===== src/rtl/ta_update_arbiter.sv =====
// Bank of Tsetlin-automaton state registers with round-robin arbitration of
// saturating inc/dec requests and a sequenced bulk-load mode.
module ta_update_arbiter #(
  parameter int N_REQ      = 4,
  parameter int IDX_W      = 3,
  parameter int STATE_W    = 3,
  parameter int INIT_STATE = 3
) (
  input  logic                       clk,
  input  logic                       rst_n,
  input  logic [N_REQ-1:0]           req,
  input  logic [N_REQ*IDX_W-1:0]     req_idx,
  input  logic [N_REQ-1:0]           req_inc,
  output logic [N_REQ-1:0]           grant,
  input  logic                       load_start,
  input  logic [STATE_W-1:0]         load_value,
  output logic                       busy,
  output logic                       load_done,
  output logic [(2**IDX_W)*STATE_W-1:0] ta_state,
  output logic [(2**IDX_W)-1:0]      ta_action
);

  localparam int N_TA  = 2**IDX_W;
  localparam int PTR_W = (N_REQ > 1) ? $clog2(N_REQ) : 1;

  typedef enum logic {IDLE, LOAD} fsm_t;

  fsm_t               state_q, state_d;
  logic [PTR_W-1:0]   ptr_q, ptr_d, gsel;
  logic               gvalid;
  int                 r;
  logic [IDX_W-1:0]   tgt_idx;
  logic               tgt_inc;
  logic [IDX_W-1:0]   load_idx_q;
  logic [STATE_W-1:0] load_val_q;
  logic               load_done_q;
  logic               load_last;
  logic [STATE_W-1:0] ta_q [N_TA];

  // Saturating one-step move; the endpoints hold so repeated feedback is harmless.
  function automatic logic [STATE_W-1:0] sat_step(input logic [STATE_W-1:0] s,
                                                  input logic inc);
    if (inc)
      return (s == {STATE_W{1'b1}}) ? s : s + STATE_W'(1);
    else
      return (s == '0) ? s : s - STATE_W'(1);
  endfunction

  // Round-robin search starting at the pointer; load_start pre-empts arbitration.
  always_comb begin
    grant  = '0;
    gvalid = 1'b0;
    gsel   = '0;
    r      = 0;
    if (rst_n && state_q == IDLE && !load_start) begin
      for (int k = 0; k < N_REQ; k++) begin
        r = int'(ptr_q) + k;
        if (r >= N_REQ) r = r - N_REQ;
        if (!gvalid && req[r]) begin
          grant[r] = 1'b1;
          gvalid   = 1'b1;
          gsel     = PTR_W'(r);
        end
      end
    end
  end

  assign tgt_idx = req_idx[gsel*IDX_W +: IDX_W];
  assign tgt_inc = req_inc[gsel];

  always_comb begin
    ptr_d = ptr_q;
    if (gvalid)
      ptr_d = (gsel == PTR_W'(N_REQ-1)) ? '0 : gsel + PTR_W'(1);
  end

  assign load_last = (load_idx_q == IDX_W'(N_TA-1));

  always_comb begin
    state_d = state_q;
    case (state_q)
      IDLE:    if (load_start) state_d = LOAD;
      LOAD:    if (load_last)  state_d = IDLE;
      default: state_d = IDLE;
    endcase
  end

  always_ff @(posedge clk) begin
    if (!rst_n) begin
      state_q     <= IDLE;
      ptr_q       <= '0;
      load_idx_q  <= '0;
      load_done_q <= 1'b0;
    end else begin
      state_q     <= state_d;
      ptr_q       <= ptr_d;
      load_done_q <= (state_q == LOAD) && load_last;
      if (state_q == IDLE && load_start)
        load_idx_q <= '0;
      else if (state_q == LOAD)
        load_idx_q <= load_idx_q + IDX_W'(1);
    end
  end

  always_ff @(posedge clk) begin
    if (state_q == IDLE && load_start)
      load_val_q <= load_value;
  end

  // A load owns the bank for N_TA cycles; otherwise the single granted update applies.
  always_ff @(posedge clk) begin
    for (int i = 0; i < N_TA; i++) begin
      if (!rst_n)
        ta_q[i] <= STATE_W'(INIT_STATE);
      else if (state_q == LOAD) begin
        if (load_idx_q == IDX_W'(i))
          ta_q[i] <= load_val_q;
      end else if (gvalid && tgt_idx == IDX_W'(i))
        ta_q[i] <= sat_step(ta_q[i], tgt_inc);
    end
  end

  for (genvar g = 0; g < N_TA; g++) begin : g_flat
    assign ta_state[g*STATE_W +: STATE_W] = ta_q[g];
    assign ta_action[g]                    = ta_q[g][STATE_W-1];
  end

  assign busy      = (state_q == LOAD);
  assign load_done = load_done_q;

endmodule


===== config.mk =====
export PLATFORM = asap7
export DESIGN_NAME = ta_update_arbiter
export DESIGN_NICKNAME = d
export VERILOG_FILES = /design/src/rtl/ta_update_arbiter.sv
export SDC_FILE = /design/constraint.sdc
export NUM_CORES = 1
export LEC_CHECK = 0
export ABC_AREA = 1
export BUFFER_PORTS_ARGS = -buffer_cell BUFx2_ASAP7_75t_R
export CAP_MARGIN = 20
export CORE_MARGIN = 1.2
export CORE_UTILIZATION = 54
export CORNER = TC
export CTS_CLUSTER_DIAMETER = 15
export CTS_CLUSTER_SIZE = 20
export DETAILED_ROUTE_END_ITERATION = 8
export PLACE_DENSITY = 0.84
export SYNTH_ARGS = -nofsm -noshare
export SYNTH_HDL_FRONTEND = slang
export SYNTH_SLANG_ARGS = --single-unit
export TNS_END_PERCENT = 30

===== constraint.sdc =====
# times in ps, capacitances in fF
create_clock -name clk -period 520 [get_ports clk]
set_input_delay 78 -clock clk [delete_from_list [all_inputs] [get_ports clk]]
set_output_delay 78 -clock clk [all_outputs]
set_load 1 [all_outputs]

==> results.cfg, run 1 <==
[synth]
ys_types = 34
synth_comb_area_leader = simple AND/OR/NAND/NOR gates
synth-compound-area-share_pct = 29.6
avgSynthCellArea_um2 = 0.110
synth_seq_area_share_pct = 16.9
netlist_instances = 532
synth_area_um2 = 58.7
ys_ff_latch = 34
syn-num-nets = 560
synth_xor_area_share_pct = 2.51
synthSimpleGateAreaFrac_pct = 38.9
yosys_warnings = 1
synth-adder-area-share_pct = 0.695

[clock_network]
path_clk_slew_ps = 33
cts_tree = done
clkSinkCount = 34
clock_path_buffers = 2
cts_buffers = 5
clk_latency_ps = 54
ctsHoldBuffers = 0
htree_num_levels = 2
cts_root_buf = BUFx2

[grt]
grt_pass1_vias = 4371
grt_max_degree = 15
grt_pass1_wl_mm = 1.93
grt_usage_pct = 8.72
grt.overflow.total = 0

[final_layout]
layout-drive-gt1-share_pct = 29.2
stdcell_count = 689
finalInstanceArea_um2 = 67.4
nets = 640
antenna_cells = 0
synthToLayoutAreaGrowth_pct = 14.8
nFillCells = 567

[sta]
period_needed_ps = 498
setup_tns_ps = 0
setup_viol = 0
fmax_mhz = 2010
tightest_slew_ps = 98.0
finalHoldViolations = 0
post-route-period-util_pct = 95.7
slew_viol_final = 0
slew_headroom_pct = 69.4
finClkSkew_ps = 3.90

[run_status]
outcome = completed

[worst_hold_path]
min_path_type = input pin to flop

[critical_path]
cp_max_fo = 13
path_cells = BUFx6f, AND2x2, OAI21x1, NAND2x1, INVx2, AOI21x1, NAND2x2, BUFx4f, AOI21x1, OAI21x1, BUFx6f, AND2x4, OAI21x1, NAND2x1, OAI21x1, INVx1, NAND2x1, NAND2x1
worstPathBufferInverterCount = 5
end_kind = flop
crit_type = flop to flop
critPathTopFamily = simple AND/OR/NAND/NOR gates
critPathMaxStageDelay_ps = 75
start_kind = flop
arrival_ps = 539
slowest_stage = DFFHQNx1
worstPathRequired_ps = 561

[detailed_routing]
antenna_left = 0
route.m4.wl_um = 105
drt_first_pass_iters = 4
num_vias = 4431
wirelength_mm = 1.15
drc = 0
wl_per_cell_um = 1.67
routed-wl-m3_um = 597
m2_length_um = 418
avgViaCountPerCell = 6.43
drt_iter0_drc = 70

[placed_design]
placed_cell_area_um2 = 64.7
dp.cells = 667
gp_congestion = 0.563
portBuffers = 63
post-dp-hpwl_um = 976

[power]
p_per_area_nw_per_um2 = 4920
peakVddDrop_v = 0.00169
leakage_nw = 54.7

[floorplan]
start_util_pct = 55.2
fp-row-count = 38
dieArea_um2 = 165
io_pins = 64
die_x_um = 12.8
die_h_um = 12.8
fp.coreArea_um2 = 106

[run]
drv_cap = 0
-- synth_stat cells, drive strengths merged --
cell type | instances | area, um2
OAI21 | 60 | 7.00
XNOR2 | 5 | 0.831
INV | 97 | 4.39
OR2 | 2 | 0.175
OR3 | 2 | 0.175
AND3 | 12 | 1.05
DFFHQN | 34 | 9.91
OA211 | 1 | 0.117
AOI211 | 7 | 1.22
NAND2 | 65 | 6.33
BUF | 20 | 2.32
NAND3 | 29 | 4.78
XOR2 | 4 | 0.642
AOI21 | 52 | 6.07
OR4 | 1 | 0.102
NOR2 | 77 | 6.91
AND2 | 27 | 2.42
FA | 2 | 0.408
OAI22 | 1 | 0.146
NOR3 | 5 | 0.933
OA21 | 9 | 0.919
AO21 | 15 | 1.31
AO32 | 5 | 0.583
-- power by group --
group	total (W)	internal, W	switching [W]	leakage [nW]
clock network	0.0000506	0.0000231	0.0000275	0.853
logic	0.000184	0.0000705	0.000114	46.2
registers	0.0000969	0.0000859	0.0000110	7.64
total	0.000332	0.000179	0.000152	54.7
-- cells by family (layout without fill, tap and decap cells) --
logic type      Yosys count  count (layout)
simple gates            220             220
compound gates          150             150
buf+inv                 117             198
flops                    34              34
xor+xnor                  9               9
fa+ha+maj                 2               2
-- through the flow --
step / power, W / utilization (%) / worst slack, ps / hold slack [ps]
2_1_floorplan: 0.000251 / - / 13.9 / 68.1
3_3_place_gp: 0.000269 / 60.8 / 5.50 / 69.7
3_5_place_dp: 0.000272 / 60.8 / -8.99 / 72.4
4_1_cts: 0.000321 / 61.6 / -6.31 / 40.4
5_1_grt: 0.000345 / 63.4 / -0.118 / 36.0
6_report: 0.000332 / 63.4 / 22.4 / 40.7
-- final cells by class --
type | instances | area (um2) | share of cell area [%]
Clock buffer | 8 | 0.758 | 1.12
Inverter | 97 | 4.40 | 6.53
Multi-Input combinational cell | 381 | 42.7 | 63.4
Sequential cell | 34 | 9.91 | 14.7
Tap cell | 76 | 2.22 | 3.29
Timing Repair Buffer | 93 | 7.42 | 11.0
-- sequential cells by signal (all words and copies together), names as in the netlist --
| name | cells |
|---|---|
| busy | 1 |
| load_idx_q | 3 |
| load_val_q | 3 |
| ta_q | 24 |
| ptr_q | 2 |
| load_done | 1 |
-- timing repair --
action | CTS | global route
setup endpoints to repair | 6 | 24
gates cloned | 0 | 0
resized for setup | 1 | 16
pin swaps | 0 | 5
setup buffers | 1 | 13
-- cells in the final DEF (no fill, tap or decap), types with 4 or more instances in the layout --
master    synthesis  final
INVx1            90     90
NOR2x1           74     70
BUFx2            13     69
OAI21x1          60     60
AOI21x1          52     52
NAND2x1          54     50
DFFHQNx1         34     34
NAND3x1          28     27
AND2x2           26     26
BUFx3             0     26
NAND2x2          11     15
AO21x1           15     15
AND3x1           12     12
OA21x2            9      9
NOR2x2            3      7
AOI211x1          7      7
AO32x1            5      5
XOR2x2            4      4
INVx2             5      4
NOR3x1            4      4
-- final timing paths --
path                            slack (ps)                       to  cells past startpoint                   from
worst max-delay path                    22     ta_q[0][7]$_DFFE_PP_                     18  ptr_q[0]$_SDFFE_PN0P_
worst min-delay path                    41  load_val_q[1]$_DFFE_PP_                      2          load_value[1]
worst min register to register          71    ta_q[0][10]$_DFFE_PP_                      2  ta_q[0][10]$_DFFE_PP_
worst max register to register          22     ta_q[0][7]$_DFFE_PP_                     18  ptr_q[0]$_SDFFE_PN0P_
-- routing by layer --
layer | up-vias | GRT usage [%] | share of wire, %
M7 | - | 0 | 0
M4 | 40 | 2.42 | 9.1
M2 | 2306 | 19.0 | 36
M1 | 1846 | - | -
M3 | 239 | 18.8 | 52
M5 | 0 | 1.77 | 2.4
M6 | 0 | 0 | 0
No activity file was read; power rests on OpenSTA's default activity.
==> inputs of run 2 (changes only) <==
--- a/config.mk
+++ b/config.mk
@@ -8,12 +8,12 @@
 export ABC_AREA = 1
 export BUFFER_PORTS_ARGS = -buffer_cell BUFx2_ASAP7_75t_R
-export CAP_MARGIN = 20
+export CAP_MARGIN = 30
 export CORE_MARGIN = 1.2
-export CORE_UTILIZATION = 54
+export CORE_UTILIZATION = 55
 export CORNER = TC
 export CTS_CLUSTER_DIAMETER = 15
 export CTS_CLUSTER_SIZE = 20
 export DETAILED_ROUTE_END_ITERATION = 8
-export PLACE_DENSITY = 0.84
+export PLACE_DENSITY = 0.82
 export SYNTH_ARGS = -nofsm -noshare
 export SYNTH_HDL_FRONTEND = slang
==> constraint.sdc (replaced) <==
# times in ps, capacitances in fF
create_clock -name clk -period 615 [get_ports clk]
set_input_delay 123 -clock clk [delete_from_list [all_inputs] [get_ports clk]]
set_output_delay 123 -clock clk [all_outputs]
set_load 1 [all_outputs]
==> run 2 against run 1 <==
Effect of this change: first-iteration DRC count grew 36%; final area shrank 4.0%; largest cell class unchanged; register-to-register slack gained 32 ps; final cell count shrank 3.5%; hold slack gained 30 ps.
==> results.cfg, run 2 (synthesized netlist as in run 1, its figures left out) <==
[power]
p_per_area_nw_per_um2 = 4140
switching_power_w = 0.000125
swShare_pct = 46.5
intPower_w = 0.000143
pwr-share-clk_pct = 16.1
combinationalPowerShare_pct = 52.9
seqPwrFrac_pct = 31.0
power_w = 0.000268
peakVddDrop_v = 0.00156
leakage_nw = 51.0

[sta]
post-route-period-util_pct = 93.4
slew_viol_final = 0
finalHoldViolations = 0
slew_headroom_pct = 68.3
period_needed_ps = 575
fmax_mhz = 1740
finClkSkew_ps = 4.99
setup_viol = 0
rsz0062_at_grt = false
tightest_slew_ps = 102
setup_tns_ps = 0

[critical_path]
crit_top_cell = NOR2x1
worst_r2r_path_depth = 17
r2r-start = ptr_q[0]$_SDFFE_PN0P_
slowest_stage = DFFHQNx1
start_kind = flop
crit_type = flop to output port
critPathMaxStageDelay_ps = 88
cp_max_fo = 12
worstPathRequired_ps = 492
r2r_end = ta_q[0][7]$_DFFE_PP_
arrival_ps = 452
worstPathBufferInverterCount = 3
critPathTopFamily = simple AND/OR/NAND/NOR gates
r2r_setup_slack_ps = 54
end_kind = output port
path_cells = INVx2, NOR2x1, NOR2x1, NOR2x1, NOR2x2, AOI21x1, NAND2x2, BUFx3, AND2x2, NOR2x1, BUFx2

[clock_network]
clkSinkCount = 34
postCtsSetupBuffers = 0
ctsHoldBuffers = 0
htree_num_levels = 2
cts_resized = 0
cts_root_buf = BUFx2
clk_latency_ps = 54
cts_tree = done
clock_path_buffers = 2
path_clk_slew_ps = 36
cts_buffers = 5

[placed_design]
post-dp-hpwl_um = 950
portBuffers = 63
gp_congestion = 0.574
placed_cell_area_um2 = 64.0

[run]
drv_cap = 0

[grt]
grt_pass1_wl_mm = 1.87
grt.overflow.total = 0
grt_usage_pct = 8.48
grt_max_degree = 15
grt_pass1_vias = 4228

[detailed_routing]
antenna_left = 0
drc = 0
wirelength_mm = 1.12
routed-wl-m3_um = 551
num_vias = 4348
avgViaCountPerCell = 6.54
highest_layer = M5
drt_iter0_drc = 95
m2_length_um = 446
wl_per_cell_um = 1.69
route.m4.wl_um = 86
drt_first_pass_iters = 4

[final_layout]
synthToLayoutAreaGrowth_pct = 10.2
antenna_cells = 0
layout-drive-gt1-share_pct = 25.0
final_cell_mix = 90 x INVx1, 74 x NOR2x1, 69 x BUFx2
top_regs = ta_q x24, load_idx_q x3, load_val_q x3
largest_register = ta_q
finalInstanceArea_um2 = 64.7
final_common_cell = INVx1
nets = 618
largest_reg_flops = 24

[floorplan]
fp.coreArea_um2 = 102
die_x_um = 12.7
dieArea_um2 = 162
die_h_um = 12.7
start_util_pct = 57.3
fp-row-count = 37
io_pins = 64

[worst_hold_path]
hold_depth = 2
hp-start = ta_q[0][10]$_DFFE_PP_
min_path_type = flop to flop
whs_endpoint = ta_q[0][10]$_DFFE_PP_

[run_status]
outcome = completed
==> run 2: cell types whose count changed in the layout (fill, tap and decap cells not counted), sizes merged <==
cell / change
BUF: -22
==> run 2: power groups by stage <==
stage | logic, W | registers [W] | clock network [W]
2_1_floorplan | 0.000130 | 0.0000816 | 0
3_3_place_gp | 0.000140 | 0.0000854 | 0
3_5_place_dp | 0.000142 | 0.0000856 | 0
4_1_cts | 0.000142 | 0.0000829 | 0.0000433
5_1_grt | 0.000149 | 0.0000836 | 0.0000455
6_report | 0.000142 | 0.0000829 | 0.0000432
==> run 2: worst max path at each step <==
stage	from	endpoint	slack (ps)	cells past startpoint
6_report	ptr_q[0]$_SDFFE_PN0P_	grant[2]	40	11
5_1_grt	ptr_q[0]$_SDFFE_PN0P_	grant[2]	18	11
4_1_cts	ptr_q[0]$_SDFFE_PN0P_	grant[2]	38	11
3_5_place_dp	req[3]	ta_q[0][7]$_DFFE_PP_	32	19
3_3_place_gp	req[3]	ta_q[0][7]$_DFFE_PP_	41	19
2_1_floorplan	rst_n	ta_q[1][4]$_DFFE_PP_	64	15
==> run 2: final cells by class <==
| class | count | area, um2 |
|---|---|---|
| Multi-Input combinational cell | 381 | 42.1 |
| Tap cell | 74 | 2.16 |
| Sequential cell | 34 | 9.91 |
| Inverter | 97 | 4.39 |
| Timing Repair Buffer | 71 | 5.41 |
| Fill cell | 587 | 37.7 |
| Clock buffer | 8 | 0.758 |
==> run 2: worst reg2reg max path: stages, from the launching register on <==
cell and delay, ps:
DFFHQNx1 88, INVx2 45, NOR2x1 26, OAI21x1 26, AOI21x1 19, OAI21x1 33
INVx2 48, NAND2x2 48, NOR2x1 19, OAI21x1 25, BUFx3 39, AND2x4 36
OAI21x1 13, NAND2x1 17, OAI21x1 27, INVx1 20, NAND2x1 12, NAND2x1 11
==> run 2: through the flow <==
step                hold WS [ps]  util [%]  setup WS (ps)  instances
finish                      70.8      63.2           40.3        665
floorplan                   68.1         -           63.9        532
detailed placement          72.1      62.4           31.5        657
CTS                         70.9      63.2           38.4        665
global placement            70.2      62.4           41.2        657
global route                74.6      63.2           18.4        665
==> run 2: metal layers <==
layer,GRT usage [%],vias to the layer above
M3,17.3,205
M2,19.2,2296
M7,0,-
M1,-,1804
M6,0,0
M5,2.23,0
M4,2.38,43
==> inputs of run 3 (changes only) <==
- CORE_MARGIN: 1.2 -> default
- CORE_UTILIZATION: 55 -> 45
- PLACE_DENSITY: 0.82 -> 0.73
- clock period: 615 -> 528 ps (I/O delays scaled with it)
==> run 3 against run 2 <==
Effect of this change: final area increased by 2.9%; first-iteration DRC count shrank 42%; worst setup slack got worse by 26 ps; clock-buffer cell count decreased by 3; via count increased by 2.4%; register-to-register slack worse by 36 ps; sequential power rose by 16%; critical path depth shrank 1; largest cell class unchanged; hold slack lost 3.4 ps; non-clock buffer count grew 11; power is 20% higher; clock power grew 18%.
==> results.cfg, run 3 (synthesized netlist as in run 1, its figures left out) <==
[floorplan]
dieArea_um2 = 180
die_x_um = 13.4
fp.coreArea_um2 = 129
die_h_um = 13.4
start_util_pct = 45.5
io_pins = 64
fp-row-count = 42

[detailed_routing]
drc = 0
drt_iter0_drc = 55
antenna_left = 0
avgViaCountPerCell = 6.49
wirelength_mm = 1.15
drt_first_pass_iters = 3
wl_per_cell_um = 1.68
num_vias = 4451

[run]
drv_cap = 0

[power]
p_per_area_nw_per_um2 = 4840
switching_power_w = 0.000153
power_w = 0.000323
peakVddDrop_v = 0.00121
combinationalPowerShare_pct = 54.5
pwr-share-clk_pct = 15.8
leakage_nw = 53.5
intPower_w = 0.000170
seqPwrFrac_pct = 29.7
swShare_pct = 47.3

[sta]
finClkSkew_ps = 3.59
tightest_slew_ps = 93.2
slew_viol_final = 0
setup_viol = 0
fmax_mhz = 1950
finalHoldViolations = 0
post-route-period-util_pct = 97.3
slew_headroom_pct = 70.9
period_needed_ps = 514

[critical_path]
r2r_setup_slack_ps = 18
end_kind = output port
arrival_ps = 408
start_kind = flop
worstPathRequired_ps = 422
cp_max_fo = 7
critPathLaunch = ptr_q[0]$_SDFFE_PN0P_
r2r-start = ptr_q[0]$_SDFFE_PN0P_
worst_r2r_path_depth = 15
r2r_end = ta_q[1][11]$_DFFE_PP_
crit_type = flop to output port

[run_status]
outcome = completed

[final_layout]
largest_register = ta_q
top_regs = ta_q x24, load_idx_q x3, load_val_q x3
antenna_cells = 0
largest_reg_flops = 24
final_util_pct = 51.6
finalInstanceArea_um2 = 66.7
nFillCells = 714
stdcell_count = 686
final_cell_mix = 89 x INVx1, 71 x NOR2x1, 63 x BUFx2
nets = 629
final_common_cell = INVx1
synthToLayoutAreaGrowth_pct = 13.5
layout-drive-gt1-share_pct = 27.7

[placed_design]
gp_congestion = 0.578
dp.cells = 675
portBuffers = 63
placed_cell_area_um2 = 65.2
post-dp-hpwl_um = 985

[grt]
grt_usage_pct = 8.15
grt_pass1_vias = 4345
grt_max_degree = 15
grt.overflow.total = 0
grt_pass1_wl_mm = 1.94

[clock_network]
clk_latency_ps = 58
clkSinkCount = 34
path_clk_slew_ps = 26
cts_root_buf = BUFx4
cts_tree = done
cts_buffers = 5
htree_num_levels = 2
clock_path_buffers = 2

[worst_hold_path]
min_path_type = input pin to flop
hold_depth = 2
hp-start = load_value[0]
whs_endpoint = load_val_q[0]$_DFFE_PP_
run 3: changes by cell type in the layout (fill, tap and decap cells not counted), sizes merged:
| cell | before | now |
|---|---|---|
| BUF | 79 | 87 |
| INV | 97 | 100 |
run 3: timing repair:
action                     in CTS  in global routing
resized for setup               0                  8
setup buffers                   0                  3
setup endpoints to repair       0                 16
hold buffers                    0                  0
run 3: metrics by stage:
| stage | hold slack, ps | setup WS (ps) | TNS, ps |
|---|---|---|---|
| floorplan | 68.1 | 4.79 | 0 |
| global placement | 70.2 | 10.1 | 0 |
| detailed placement | 73.0 | 0.823 | 0 |
| CTS | 66.7 | 5.38 | 0 |
| global route | 66.2 | -1.42 | -1.42 |
| finish | 67.4 | 14.5 | 0 |
run 3: critical path, cell delays in order, from the launching register on:
cell      delay (ps)
DFFHQNx2          75
BUFx3             28
XNOR2x1           34
OAI21x1           34
NAND2x1           29
NAND2x1           14
NOR2x1            16
NAND2x1           12
AOI21x1           46
NOR2x1            31
BUFx2             28
run 3: worst max-delay path by stage:
stage	to	cells after the start	slack [ps]
final	grant[1]	10	14
after CTS	grant[2]	11	5
after global placement	ta_q[0][7]$_DFFE_PP_	17	10
after floorplan	ta_q[1][4]$_DFFE_PP_	15	5
after detailed placement	ta_q[0][7]$_DFFE_PP_	17	0.8
after global routing	grant[1]	10	-1
run 3: layout make-up:
cell class	count	area, um2	share of cell area, %
Multi-Input combinational cell	381	42.5	63.8
Sequential cell	34	9.93	14.9
Timing Repair Buffer	82	6.58	9.86
Inverter	97	4.40	6.61
Tap cell	84	2.45	3.67
Clock buffer	5	0.510	0.766
Clock inverter	3	0.248	0.372
run 3: power by group through the flow:
stage,clock network (W),logic (W),registers [W]
after floorplan,0,0.000152,0.0000950
after global placement,0,0.000169,0.0000989
after global routing,0.0000538,0.000185,0.0000967
after CTS,0.0000520,0.000172,0.0000961
after detailed placement,0,0.000172,0.0000991
final,0.0000509,0.000176,0.0000960
run 3: metal layers:
metal	share of wire, %	vias up	wire [um]	track usage, %
M3	54	197	620	18.0
M4	7.6	41	88	2.04
M1	-	1825	-	-
M6	0	0	0	0
M7	0	-	0	0
M2	36	2386	411	17.3
M5	2.9	2	34	1.90
